--- src/rtl/fetch_ctrl_if.sv ---
// Fetch-side bus between the fetch sequencer, instruction memory and decode.
// The master modport is the sequencer's view.
interface fetch_ctrl_if #(parameter int WIDTH = 16);
  logic [WIDTH-1:0] pc_out;
  logic [WIDTH-1:0] instr_in;
  logic [WIDTH-1:0] instr_out;
  logic             instr_valid;
  logic [WIDTH-1:0] fetch_pc;
  logic             stall;
  logic             branch_taken;
  logic [WIDTH-1:0] branch_target;
  logic             irq;
  logic             irq_en;
  logic             rti;
  logic             irq_ack;
  logic             in_isr;

  modport master (
    output pc_out, instr_out, instr_valid, fetch_pc, irq_ack, in_isr,
    input  instr_in, stall, branch_taken, branch_target, irq, irq_en, rti
  );

  modport slave (
    input  pc_out, instr_out, instr_valid, fetch_pc, irq_ack, in_isr,
    output instr_in, stall, branch_taken, branch_target, irq, irq_en, rti
  );
endinterface

--- src/rtl/fetch_ctrl.sv ---
// Instruction-fetch sequencer: owns the PC, replays on stall, redirects on
// branch / interrupt entry / return-from-interrupt with zero bubbles.
module fetch_ctrl #(
  parameter int               WIDTH      = 16,
  parameter logic [WIDTH-1:0] RESET_PC   = 16'h0001,
  parameter logic [WIDTH-1:0] IRQ_VECTOR = 16'h0000,
  parameter logic [WIDTH-1:0] NOP_WORD   = 16'h0000
) (
  input  logic         clk,
  input  logic         rst,
  fetch_ctrl_if.master bus
);

  typedef enum logic [1:0] {S_BOOT, S_RUN, S_ISR} state_t;

  state_t           r_state, w_state_nxt;
  logic [WIDTH-1:0] r_pc, r_fetch_pc, r_epc;
  logic             r_instr_valid, r_irq_ack;

  logic             w_rti_eff, w_irq_take;
  logic [WIDTH-1:0] w_pc_out;

  assign w_rti_eff  = bus.rti & (r_state == S_ISR);
  assign w_irq_take = bus.irq & bus.irq_en & (r_state == S_RUN) & r_instr_valid &
                      ~bus.stall & ~bus.branch_taken & ~w_rti_eff;

  always_comb begin
    w_pc_out = r_pc;
    if (rst)                                 w_pc_out = RESET_PC;
    else if (bus.branch_taken)               w_pc_out = bus.branch_target;
    else if (w_rti_eff)                      w_pc_out = r_epc;
    else if (w_irq_take)                     w_pc_out = IRQ_VECTOR;
    else if (bus.stall && r_instr_valid)     w_pc_out = r_fetch_pc;
  end

  // A branch coinciding with rti wins, so the ISR is not left.
  always_comb begin
    w_state_nxt = r_state;
    case (r_state)
      S_BOOT:  w_state_nxt = S_RUN;
      S_RUN:   if (w_irq_take) w_state_nxt = S_ISR;
      S_ISR:   if (w_rti_eff && !bus.branch_taken) w_state_nxt = S_RUN;
      default: w_state_nxt = S_BOOT;
    endcase
  end

  always_ff @(posedge clk) begin
    if (rst) begin
      r_state       <= S_BOOT;
      r_pc          <= RESET_PC;
      r_fetch_pc    <= '0;
      r_instr_valid <= 1'b0;
      r_epc         <= '0;
      r_irq_ack     <= 1'b0;
    end else begin
      r_state       <= w_state_nxt;
      r_fetch_pc    <= w_pc_out;
      r_pc          <= w_pc_out + WIDTH'(1);
      r_instr_valid <= 1'b1;
      r_irq_ack     <= w_irq_take;
      if (w_irq_take) r_epc <= r_pc;
    end
  end

  assign bus.pc_out      = w_pc_out;
  assign bus.fetch_pc    = r_fetch_pc;
  assign bus.instr_valid = r_instr_valid;
  assign bus.instr_out   = r_instr_valid ? bus.instr_in : NOP_WORD;
  assign bus.irq_ack     = r_irq_ack;
  assign bus.in_isr      = (r_state == S_ISR);

endmodule

--- src/flat_wrapper.sv ---
// flat-port wrapper written by rule: the top's interface ports become plain ports
module fetch_ctrl_flat 
#(
  parameter int               WIDTH      = 16,
  parameter logic [WIDTH-1:0] RESET_PC   = 16'h0001,
  parameter logic [WIDTH-1:0] IRQ_VECTOR = 16'h0000,
  parameter logic [WIDTH-1:0] NOP_WORD   = 16'h0000
)
  (clk, rst, bus_pc_out, bus_instr_out, bus_instr_valid, bus_fetch_pc, bus_irq_ack, bus_in_isr, bus_instr_in, bus_stall, bus_branch_taken, bus_branch_target, bus_irq, bus_irq_en, bus_rti);
  fetch_ctrl_if #(.WIDTH(WIDTH)) bus_i ();
  input  logic clk;
  input  logic rst;
  output wire logic [$bits(bus_i.pc_out)-1:0] bus_pc_out;
  output wire logic [$bits(bus_i.instr_out)-1:0] bus_instr_out;
  output wire logic [$bits(bus_i.instr_valid)-1:0] bus_instr_valid;
  output wire logic [$bits(bus_i.fetch_pc)-1:0] bus_fetch_pc;
  output wire logic [$bits(bus_i.irq_ack)-1:0] bus_irq_ack;
  output wire logic [$bits(bus_i.in_isr)-1:0] bus_in_isr;
  input wire logic [$bits(bus_i.instr_in)-1:0] bus_instr_in;
  input wire logic [$bits(bus_i.stall)-1:0] bus_stall;
  input wire logic [$bits(bus_i.branch_taken)-1:0] bus_branch_taken;
  input wire logic [$bits(bus_i.branch_target)-1:0] bus_branch_target;
  input wire logic [$bits(bus_i.irq)-1:0] bus_irq;
  input wire logic [$bits(bus_i.irq_en)-1:0] bus_irq_en;
  input wire logic [$bits(bus_i.rti)-1:0] bus_rti;
  assign bus_pc_out = bus_i.pc_out;
  assign bus_instr_out = bus_i.instr_out;
  assign bus_instr_valid = bus_i.instr_valid;
  assign bus_fetch_pc = bus_i.fetch_pc;
  assign bus_irq_ack = bus_i.irq_ack;
  assign bus_in_isr = bus_i.in_isr;
  assign bus_i.instr_in = bus_instr_in;
  assign bus_i.stall = bus_stall;
  assign bus_i.branch_taken = bus_branch_taken;
  assign bus_i.branch_target = bus_branch_target;
  assign bus_i.irq = bus_irq;
  assign bus_i.irq_en = bus_irq_en;
  assign bus_i.rti = bus_rti;
  fetch_ctrl #(.WIDTH(WIDTH), .RESET_PC(RESET_PC), .IRQ_VECTOR(IRQ_VECTOR), .NOP_WORD(NOP_WORD)) u_core (.clk(clk), .rst(rst), .bus(bus_i));
endmodule
--- config.mk ---
export PLATFORM = ihp-sg13g2
export DESIGN_NAME = fetch_ctrl_flat
export DESIGN_NICKNAME = d
export VERILOG_FILES = /design/src/rtl/fetch_ctrl_if.sv /design/src/rtl/fetch_ctrl.sv /design/src/flat_wrapper.sv
export SDC_FILE = /design/constraint.sdc
export NUM_CORES = 1
export LEC_CHECK = 0
export ABC_AREA = 1
export BUFFER_PORTS_ARGS = -buffer_cell sg13g2_buf_2
export CAP_MARGIN = 25
export CORE_MARGIN = 18
export CORE_UTILIZATION = 41
export DETAILED_ROUTE_END_ITERATION = 12
export PLACE_DENSITY_LB_ADDON = 0.08
export SYNTH_ARGS = -nofsm -noshare
export SYNTH_HDL_FRONTEND = slang
export SYNTH_SLANG_ARGS = --single-unit
export TNS_END_PERCENT = 20
--- constraint.sdc ---
create_clock -name clk -period 4.1 [get_ports clk]
set_input_delay 0.41 -clock clk [delete_from_list [all_inputs] [get_ports clk]]
set_output_delay 0.41 -clock clk [all_outputs]
set_load 0.01 [all_outputs]
# Word level (Yosys, flattened, before mapping)
# Cells that the tools add are included.
# Widths: inputs -> output; s select.
[totals]
out_inout_bits = 51
reg_bits = 52
[op_classes]
mux = 10
bitwise = 10
n_reduce_logical = 5
eq_ne = 4
addsub = 1
[op_table]
columns = ["op", "count"]
rows = [
  ["$mux 16", 6],
  ["$add 16x1->16 const B", 1],
  ["$and 1x1->1", 7],
  ["$pmux 2 s3", 1],
  ["$mux 2", 2],
  ["$ne 2x1->1 const B", 2],
  ["$not 1->1", 3],
  ["$eq 2x1->1 const B", 1],
  ["$eq 2x2->1 const B", 1],
  ["$logic_and 1x1->1", 2],
  ["$logic_not 2->1", 1],
  ["$reduce_and 2->1", 1],
  ["$logic_not 1->1", 1],
  ["$mux 1", 1],
]

# Logic depth before layout (Yosys ltp)
# Gate-level depths: netlist (run 1).
[depth]
ltp_word = 11
mapped_depth = 16
ltp_nobuf = 15

# Worst setup path before layout (run 1)
# Ideal clock, no wire load.
[synth_timing]
path_type = "input-to-reg"
start = "in bus_rti"
end = "reg u_core.r_pc[13]"
path_stages = 12
required_time_ns = 3.972
setup_ns = 0.128
arrival_time_ns = 1.838
path_slack_ns = 2.134
cell_sequence = "nand3_1 > inv_1 > a21oi_1 > buf_2 > nand3_1 > a21oi_1 > nand4_1 > nor3_2 > nand3_1 > nor3_2 > nand2_2 > xnor2_1"
[synth_between]
elab_chain_len = 8
[synth_rtl]
columns = ["item", "line", "rtl"]
rows = [
  ["start, declared", "flat_wrapper.sv:25", "input wire logic [$bits(bus_i.rti)-1:0] bus_rti;"],
  ["$and 1x1->1 (*)", "fetch_ctrl.sv:23", "assign w_rti_eff = bus.rti & (r_state == S_ISR);"],
  ["$not 1->1", "fetch_ctrl.sv:25", "~bus.stall & ~bus.branch_taken & ~w_rti_eff;"],
  ["$and 1x1->1", "fetch_ctrl.sv:25", ""],
  ["$mux 16", "fetch_ctrl.sv:32", "else if (w_irq_take) w_pc_out = IRQ_VECTOR;"],
  ["$mux 16 (*)", "fetch_ctrl.sv:31", "else if (w_rti_eff) w_pc_out = r_epc;"],
  ["$mux 16 (*)", "fetch_ctrl.sv:30", "else if (bus.branch_taken) w_pc_out = bus.branch_target;"],
  ["$mux 16 (*)", "fetch_ctrl.sv:29", "if (rst) w_pc_out = RESET_PC;"],
  ["via bus_pc_out[5]", "flat_wrapper.sv:13", "output wire logic [$bits(bus_i.pc_out)-1:0] bus_pc_out;"],
  ["$add 16x1->16 (*)", "fetch_ctrl.sv:58", "r_pc <= w_pc_out + WIDTH'(1);"],
  ["end signal, assigned", "fetch_ctrl.sv:58", ""],
  ["end, declared", "fetch_ctrl.sv:17", "logic [WIDTH-1:0] r_pc, r_fetch_pc, r_epc;"],
]
# The timed path passes the listed nets; every way through them passes the cells marked *.
# A chain may end at the register's enable or synchronous reset.

# Final worst setup path (run 1)
[layout_timing]
start = "reg u_core.r_state[0]"
end = "reg u_core.r_pc[14]"
[layout_between]
elab_chain_len = 11
elab_cells_between_ends = 14
cone_classes = "add/sub (1); eq/ne (2); mux (4); bitwise (7)"
[layout_rtl]
columns = ["item", "line", "rtl"]
rows = [
  ["start, declared", "fetch_ctrl.sv:16", "state_t r_state, w_state_nxt;"],
  ["start signal, assigned", "fetch_ctrl.sv:56", "r_state <= w_state_nxt;"],
  ["$eq 2x1->1", "fetch_ctrl.sv:24", "assign w_irq_take = bus.irq & bus.irq_en & (r_state == S_RUN) & r_instr_valid &"],
  ["$and 1x1->1 (3 in a row)", "fetch_ctrl.sv:24", ""],
  ["$and 1x1->1 (2 in a row)", "fetch_ctrl.sv:25", ""],
  ["$mux 16", "fetch_ctrl.sv:32", ""],
  ["$mux 16 (*)", "fetch_ctrl.sv:31", ""],
  ["$mux 16 (*)", "fetch_ctrl.sv:30", ""],
  ["$mux 16 (*)", "fetch_ctrl.sv:29", ""],
  ["$add 16x1->16 (*)", "fetch_ctrl.sv:58", ""],
]
# Every way passes the cells marked *; elsewhere a longest branch is shown, timed or not.

==> results.yml, run 1 <==
run_status:
  status: "finished, final reports clean"
sta:
  min_period_ps: 2390
  hold_viol: 0
  tns_ps: 0
  clock.fmax_ghz: 0.418
  rsz0062_at_grt: "no"
  post-route-period-util: 0.583
  whs_ps: 294
  drv_fanout: 0
  finClkSkew_ps: 5.35
  drv_slew: 0
  worst_pin_slew_ps: 355
  setup_viol: 0
  relSlewSlack: 0.859
worst_setup_path:
  crit_start: "u_core.r_state[0]"
  critPathCaptureType: "register"
  cp-start-kind: "register"
  r2r_start: "u_core.r_state[0]"
  path_class: "register to register"
  ff2ff_path_depth: 16
  cp_data_arrival_time_ps: 2510
  critPathRequiredTime_ps: 4220
  r2r_end: "u_core.r_pc[14]"
  rrSetupSlack_ps: 1710
  endpoint: "u_core.r_pc[14]"
  critPathMaxFanout: 7
cells_and_area:
  regArea_um2: 2550
  fin_nets: 535
  area_growth_pct: 26.9
  diodes: 0
  layout-drive-gt1-share: 0.221
  multi_input_area_um2: 1950
  fillerInstances: 711
  fin_cells: 498
detailed_routing:
  vias: 2550
  vias_per_cell: 5.12
  wirelength_mm: 11.4
  ant_nets: 0
  detail_route.first_pass.iterations: 4
  drcViolationCount: 0
  post_drt_wl_per_cell_um: 22.9
  initialDrtViolationCount: 135
yosys:
  ys.flop_type: "dfrbpq_1"
  yosys_warnings: 1
  avgSynthCellArea_um2: 14.6
  syn_inst: 340
  ys_seq_area_frac: 0.512
  synth_area_um2: 4980
  yosys.cell_types.count: 28
  synthTopCellsByCount: "54 x inv_1, 52 x dfrbpq_1, 37 x nand2_1, 36 x a21oi_1, 33 x nor2_1"
  synth_seq_cells: 52
  synth_most_common_cell: "inv_1"
  yosys.area.top_type: "dfrbpq_1"
  netlist_top_cells_area: "dfrbpq_1 51%, a21oi_1 6.6%, inv_1 5.9%"
  synth_top_area_frac: 0.512
clock_network:
  tritoncts: "built"
  cts_resized: 0
  cts_hold_buf: 0
  clk_pin_slew_worst_paths_ps: 50
  clockBufferDepth: 2
  cts_sinks: 52
  cts_root_buf: "buf_4"
  ctsHtreeMaxLevel: 3
  cts_buffers: 9
  post-cts-setup-buffers: 0
  clk_latency_ps: 240
job:
  max_cap_viol_count: 0
floorplan:
  tap_cells: 0
  die_area_um2: 21400
  io_pins: 90
  die_h_um: 146
  start_util: 0.428
  rows: 28
  die_w_um: 146
  core_um2: 11600
placement:
  dp.final_hpwl_mm: 9.25
  dpl.cell_count: 485
  place.gp.congestion: 0.552
  portBuffers: 89
hold_path:
  min_path_cells: 2
  worstHoldPathType: "register to register"
grt:
  grt_pass1_wl_mm: 17.6
  grt_max_degree: 9
  track_usage: 0.0747
  grt_overflow: 0
  antenna_found_initial: 0
  first_global_vias: 2681
pwr:
  p_leak_nw: 353
  ir_worst_vdd_mv: 2.47
  power_density_nw_per_um2: 163
## layer usage
metal,up-vias,global-route usage,routed length [um]
Metal1,1393,-,-
Metal2,1117,0.167,5280
Metal3,40,0.135,5860
Metal4,0,0,245
Metal5,-,0,0
## worst max-delay path, cell delays in order, from the launching register on
cell and delay [ps]:
dfrbpq_1 210, inv_2 40, nand3_1 80, inv_1 50
a21oi_1 270, buf_1 240, nand2_1 80, nand2_1 50
nand2_2 100, nor3_2 160, nand4_1 200, nor3_2 210
nand3_1 210, nor3_2 170, nand2_2 80, nor2b_1 80
a21oi_1 40
## cell families (layout without fill, tap and decap cells)
| group | Yosys count | in the layout | share of synthesized area |
|---|---|---|---|
| and+or+nand+nor | 128 | 128 | 0.219 |
| AOI/OAI and AO/OA | 75 | 75 | 0.142 |
| buffers and inverters | 75 | 182 | 0.0951 |
| DFF | 52 | 52 | 0.512 |
| muxes | 6 | 6 | 0.0219 |
| xor gates and xnor gates | 3 | 3 | 0.00874 |
| other | 1 | 52 | 0.00146 |
## cell type report
| class | count | share of cell area |
|---|---|---|
| Sequential cell | 52 | 0.403 |
| Multi-Input combinational cell | 212 | 0.309 |
| Timing Repair Buffer | 112 | 0.154 |
| Tie cell | 52 | 0.0597 |
| Inverter | 57 | 0.0500 |
| Clock buffer | 9 | 0.0207 |
| Clock inverter | 4 | 0.00345 |
## state kept, by name (all words and copies together) (netlist names)
signal                  flops
u_core.bus.irq_ack          1
u_core.bus.fetch_pc        16
u_core.bus.instr_valid      1
u_core.r_pc                16
u_core.r_epc               16
u_core.r_state              2
## report_power, final
group | switching (W) | total [W] | internal, W
logic | 0.0000658 | 0.000115 | 0.0000490
clock network | 0.000113 | 0.000197 | 0.0000839
registers | 0.00000846 | 0.000718 | 0.000710
total | 0.000187 | 0.00103 | 0.000843
## stage by stage
| stage | worst slack (ps) | utilization | power, W | area, um^2 |
|---|---|---|---|---|
| finish | 1710 | 0.543 | 0.00103 | 6320 |
| detailed placement | 1490 | 0.530 | 0.000842 | 6170 |
| CTS | 1710 | 0.543 | 0.00104 | 6320 |
| global route | 1450 | 0.543 | 0.00107 | 6320 |
| floorplan | 2130 | - | 0.000791 | 5350 |
| global placement | 1640 | 0.530 | 0.000842 | 6170 |
## cell usage in the layout (no fill, tap or decap), types with 3 or more instances in the layout
master and instances:
a21oi_1 36, a22oi_1 11, and2_1 5, buf_1 23
buf_2 89, buf_4 9, dfrbpq_1 52, inv_1 58
inv_2 3, mux2_1 6, nand2_1 37, nand2_2 4
nand2b_1 14, nand3_1 11, nand3b_1 3, nand4_1 4
nor2_1 33, nor2b_1 7, nor3_1 5, nor3_2 4
o21ai_1 26, tiehi 52
## worst min path at each step
stage | start | to
floorplan | u_core.r_epc[14] | u_core.r_epc[14]
global placement | u_core.r_epc[8] | u_core.r_epc[8]
detailed placement | u_core.r_epc[5] | u_core.r_epc[5]
CTS | u_core.r_epc[5] | u_core.r_epc[5]
global route | rst | u_core.bus.fetch_pc[3]
finish | u_core.r_epc[15] | u_core.r_epc[15]
Power figures use the tool's default switching activity.
==> run 2, diff against run 1 <==
Settings changed: ABC_AREA 1 to 0.
Clock period 4.1 ns to 2.45 ns, I/O delays scaled along.
==> run 2 against run 1 <==
  * Critical path depth fell by 8
  * Worst setup slack got worse by 1300 ps
  * Register-to-register slack got worse by 1300 ps
  * Global-route usage is 0.27 points lower
  * Largest power group unchanged
  * Routed wire length down 2.0%
  * Count of clock-buffer cells in the layout stayed put
==> results.yml, run 2 <==
detailed_routing:
  wl_metal2_mm: 5.55
  initialDrtViolationCount: 134
  vias_per_cell: 5.31
  vias: 2485
  ant_nets: 0
  post_drt_wl_per_cell_um: 23.8
  wl_metal3_mm: 5.43
  metal4_length_um: 174
  detail_route.first_pass.iterations: 4
  wirelength_mm: 11.2
  drcViolationCount: 0
sta:
  rsz0062_at_grt: "no"
  setup_viol: 0
  finClkSkew_ps: 5.55
  min_period_ps: 2050
  post-route-period-util: 0.839
  worst_pin_slew_ps: 600
  tns_ps: 0
  drv_fanout: 0
  relSlewSlack: 0.761
  drv_slew: 0
  hold_viol: 0
  clock.fmax_ghz: 0.487
worst_setup_path:
  cp-start-kind: "register"
  cp_slowest_stage_delay_ps: 260
  critPathCaptureType: "output pin"
  cpMostUsedCell: "buf_1"
  path_class: "register to output pin"
  critPathRequiredTime_ps: 2200
  cp_data_arrival_time_ps: 1810
  cp_top_family: "simple AND/OR/NAND/NOR gates"
  critPathMaxFanout: 8
  crit_slowest_cell: "a221oi_1"
  crit_chain: "nand2_1 > or4_1 > buf_1 > buf_1 > and2_1 > a221oi_1 > nor2_1 > buf_2"
  cp_num_buf_inv: 3
placement:
  place.gp.congestion: 0.499
  dp.final_hpwl_mm: 9.06
  portBuffers: 89
  placedInstanceArea_um2: 6230
grt:
  grt_overflow: 0
  antenna_found_initial: 0
  first_global_vias: 2635
  grt_pass1_wl_mm: 17.5
  grt_max_degree: 9
  track_usage: 0.0721
clock_network:
  cts_resized: 0
  cts_root_buf: "buf_4"
  clockBufferDepth: 2
  clk_pin_slew_worst_paths_ps: 50
  cts_sinks: 52
  ctsHtreeMaxLevel: 3
  cts_buffers: 9
  cts_hold_buf: 0
  tritoncts: "built"
  post-cts-setup-buffers: 0
  clk_latency_ps: 240
hold_path:
  worstHoldPathType: "input pin to register"
cells_and_area:
  fin_nets: 505
  final_common_cell: "buf_2"
  diodes: 0
  fillerInstances: 735
  layout_common_cells: "90 x buf_2, 52 x dfrbpq_1, 52 x tiehi"
  final_cell_area_um2: 6380
  layout-drive-gt1-share: 0.224
  final_core_utilization: 0.525
  area_growth_pct: 26.0
yosys:
  synth_top_area_frac: 0.503
  yosys.cell_types.count: 33
  yosys.area.top_type: "dfrbpq_1"
  ys_seq_area_frac: 0.503
  ys.flop_type: "dfrbpq_1"
  synth_area_um2: 5060
  synth_most_common_cell: "dfrbpq_1"
  synthTopCellsByCount: "52 x dfrbpq_1, 44 x nand2_1, 33 x a21oi_1, 26 x and2_1, 23 x nor2_1"
  netlist_top_cells_area: "dfrbpq_1 50%, nand2_1 6.3%, a21oi_1 5.9%"
  avgSynthCellArea_um2: 16.5
  yosys_warnings: 1
  synth_seq_cells: 52
  syn_inst: 306
floorplan:
  rows: 29
  tap_cells: 0
  die_h_um: 147
  start_util: 0.417
  die_area_um2: 21600
  core_um2: 12200
  io_pins: 90
  die_w_um: 147
run_status:
  status: "finished, final reports clean"
pwr:
  p_leak_nw: 382
  ir_worst_vdd_mv: 4.20
  power_density_nw_per_um2: 269
job:
  max_cap_viol_count: 0
==> run 2: cell families after synthesis <==
family,count (synthesis),share of synthesized area
AND/OR/NAND/NOR,140,0.241
buffers and inverters,27,0.0516
flip-flops,52,0.503
other,1,0.00143
multiplexers,16,0.0573
AO/OA/AOI/OAI,62,0.123
XOR/XNOR,8,0.0229
==> run 2: path summary, 6_finish.rpt <==
kind / start / end / slack [ps] / cells after the start
worst max-delay path: u_core.r_state[0] / bus_pc_out[15] / 400 / 8
worst min-delay path: rst / u_core.bus.instr_valid / 200 / 2
worst max register to register: u_core.r_state[0] / u_core.r_pc[15] / 450 / 10
worst min register to register: u_core.r_pc[2] / u_core.r_epc[2] / 300 / 2
==> run 2: final cells by class <==
| type | instances | area, um^2 | share of cell area |
|---|---|---|---|
| Tie cell | 52 | 377 | 0.0591 |
| Inverter | 8 | 43.5 | 0.00682 |
| Clock inverter | 4 | 21.8 | 0.00341 |
| Clock buffer | 9 | 131 | 0.0205 |
| Sequential cell | 52 | 2550 | 0.399 |
| Multi-Input combinational cell | 226 | 2250 | 0.352 |
| Timing Repair Buffer | 117 | 1010 | 0.159 |
==> run 2: power by group <==
part | switching (W) | total [W] | internal, W
logic | 0.000102 | 0.000189 | 0.0000866
registers | 0.0000118 | 0.00120 | 0.00118
clock network | 0.000187 | 0.000328 | 0.000141
total | 0.000301 | 0.00171 | 0.00141
==> run 2: metrics by stage <==
step	power, W	hold slack (ps)	worst slack [ps]	instances
after floorplan	0.00132	273	854	357
after global placement	0.00140	278	474	455
after detailed placement	0.00140	284	456	455
after CTS	0.00173	199	385	468
after global routing	0.00178	212	175	468
final	0.00171	200	395	468
==> run 2: routing by layer <==
layer | up-vias | share of wire | GRT usage
Metal3 | 37 | 0.49 | 0.125
Metal5 | - | 0 | 0
Metal2 | 1086 | 0.50 | 0.168
Metal1 | 1362 | - | -
Metal4 | 0 | 0.016 | 0
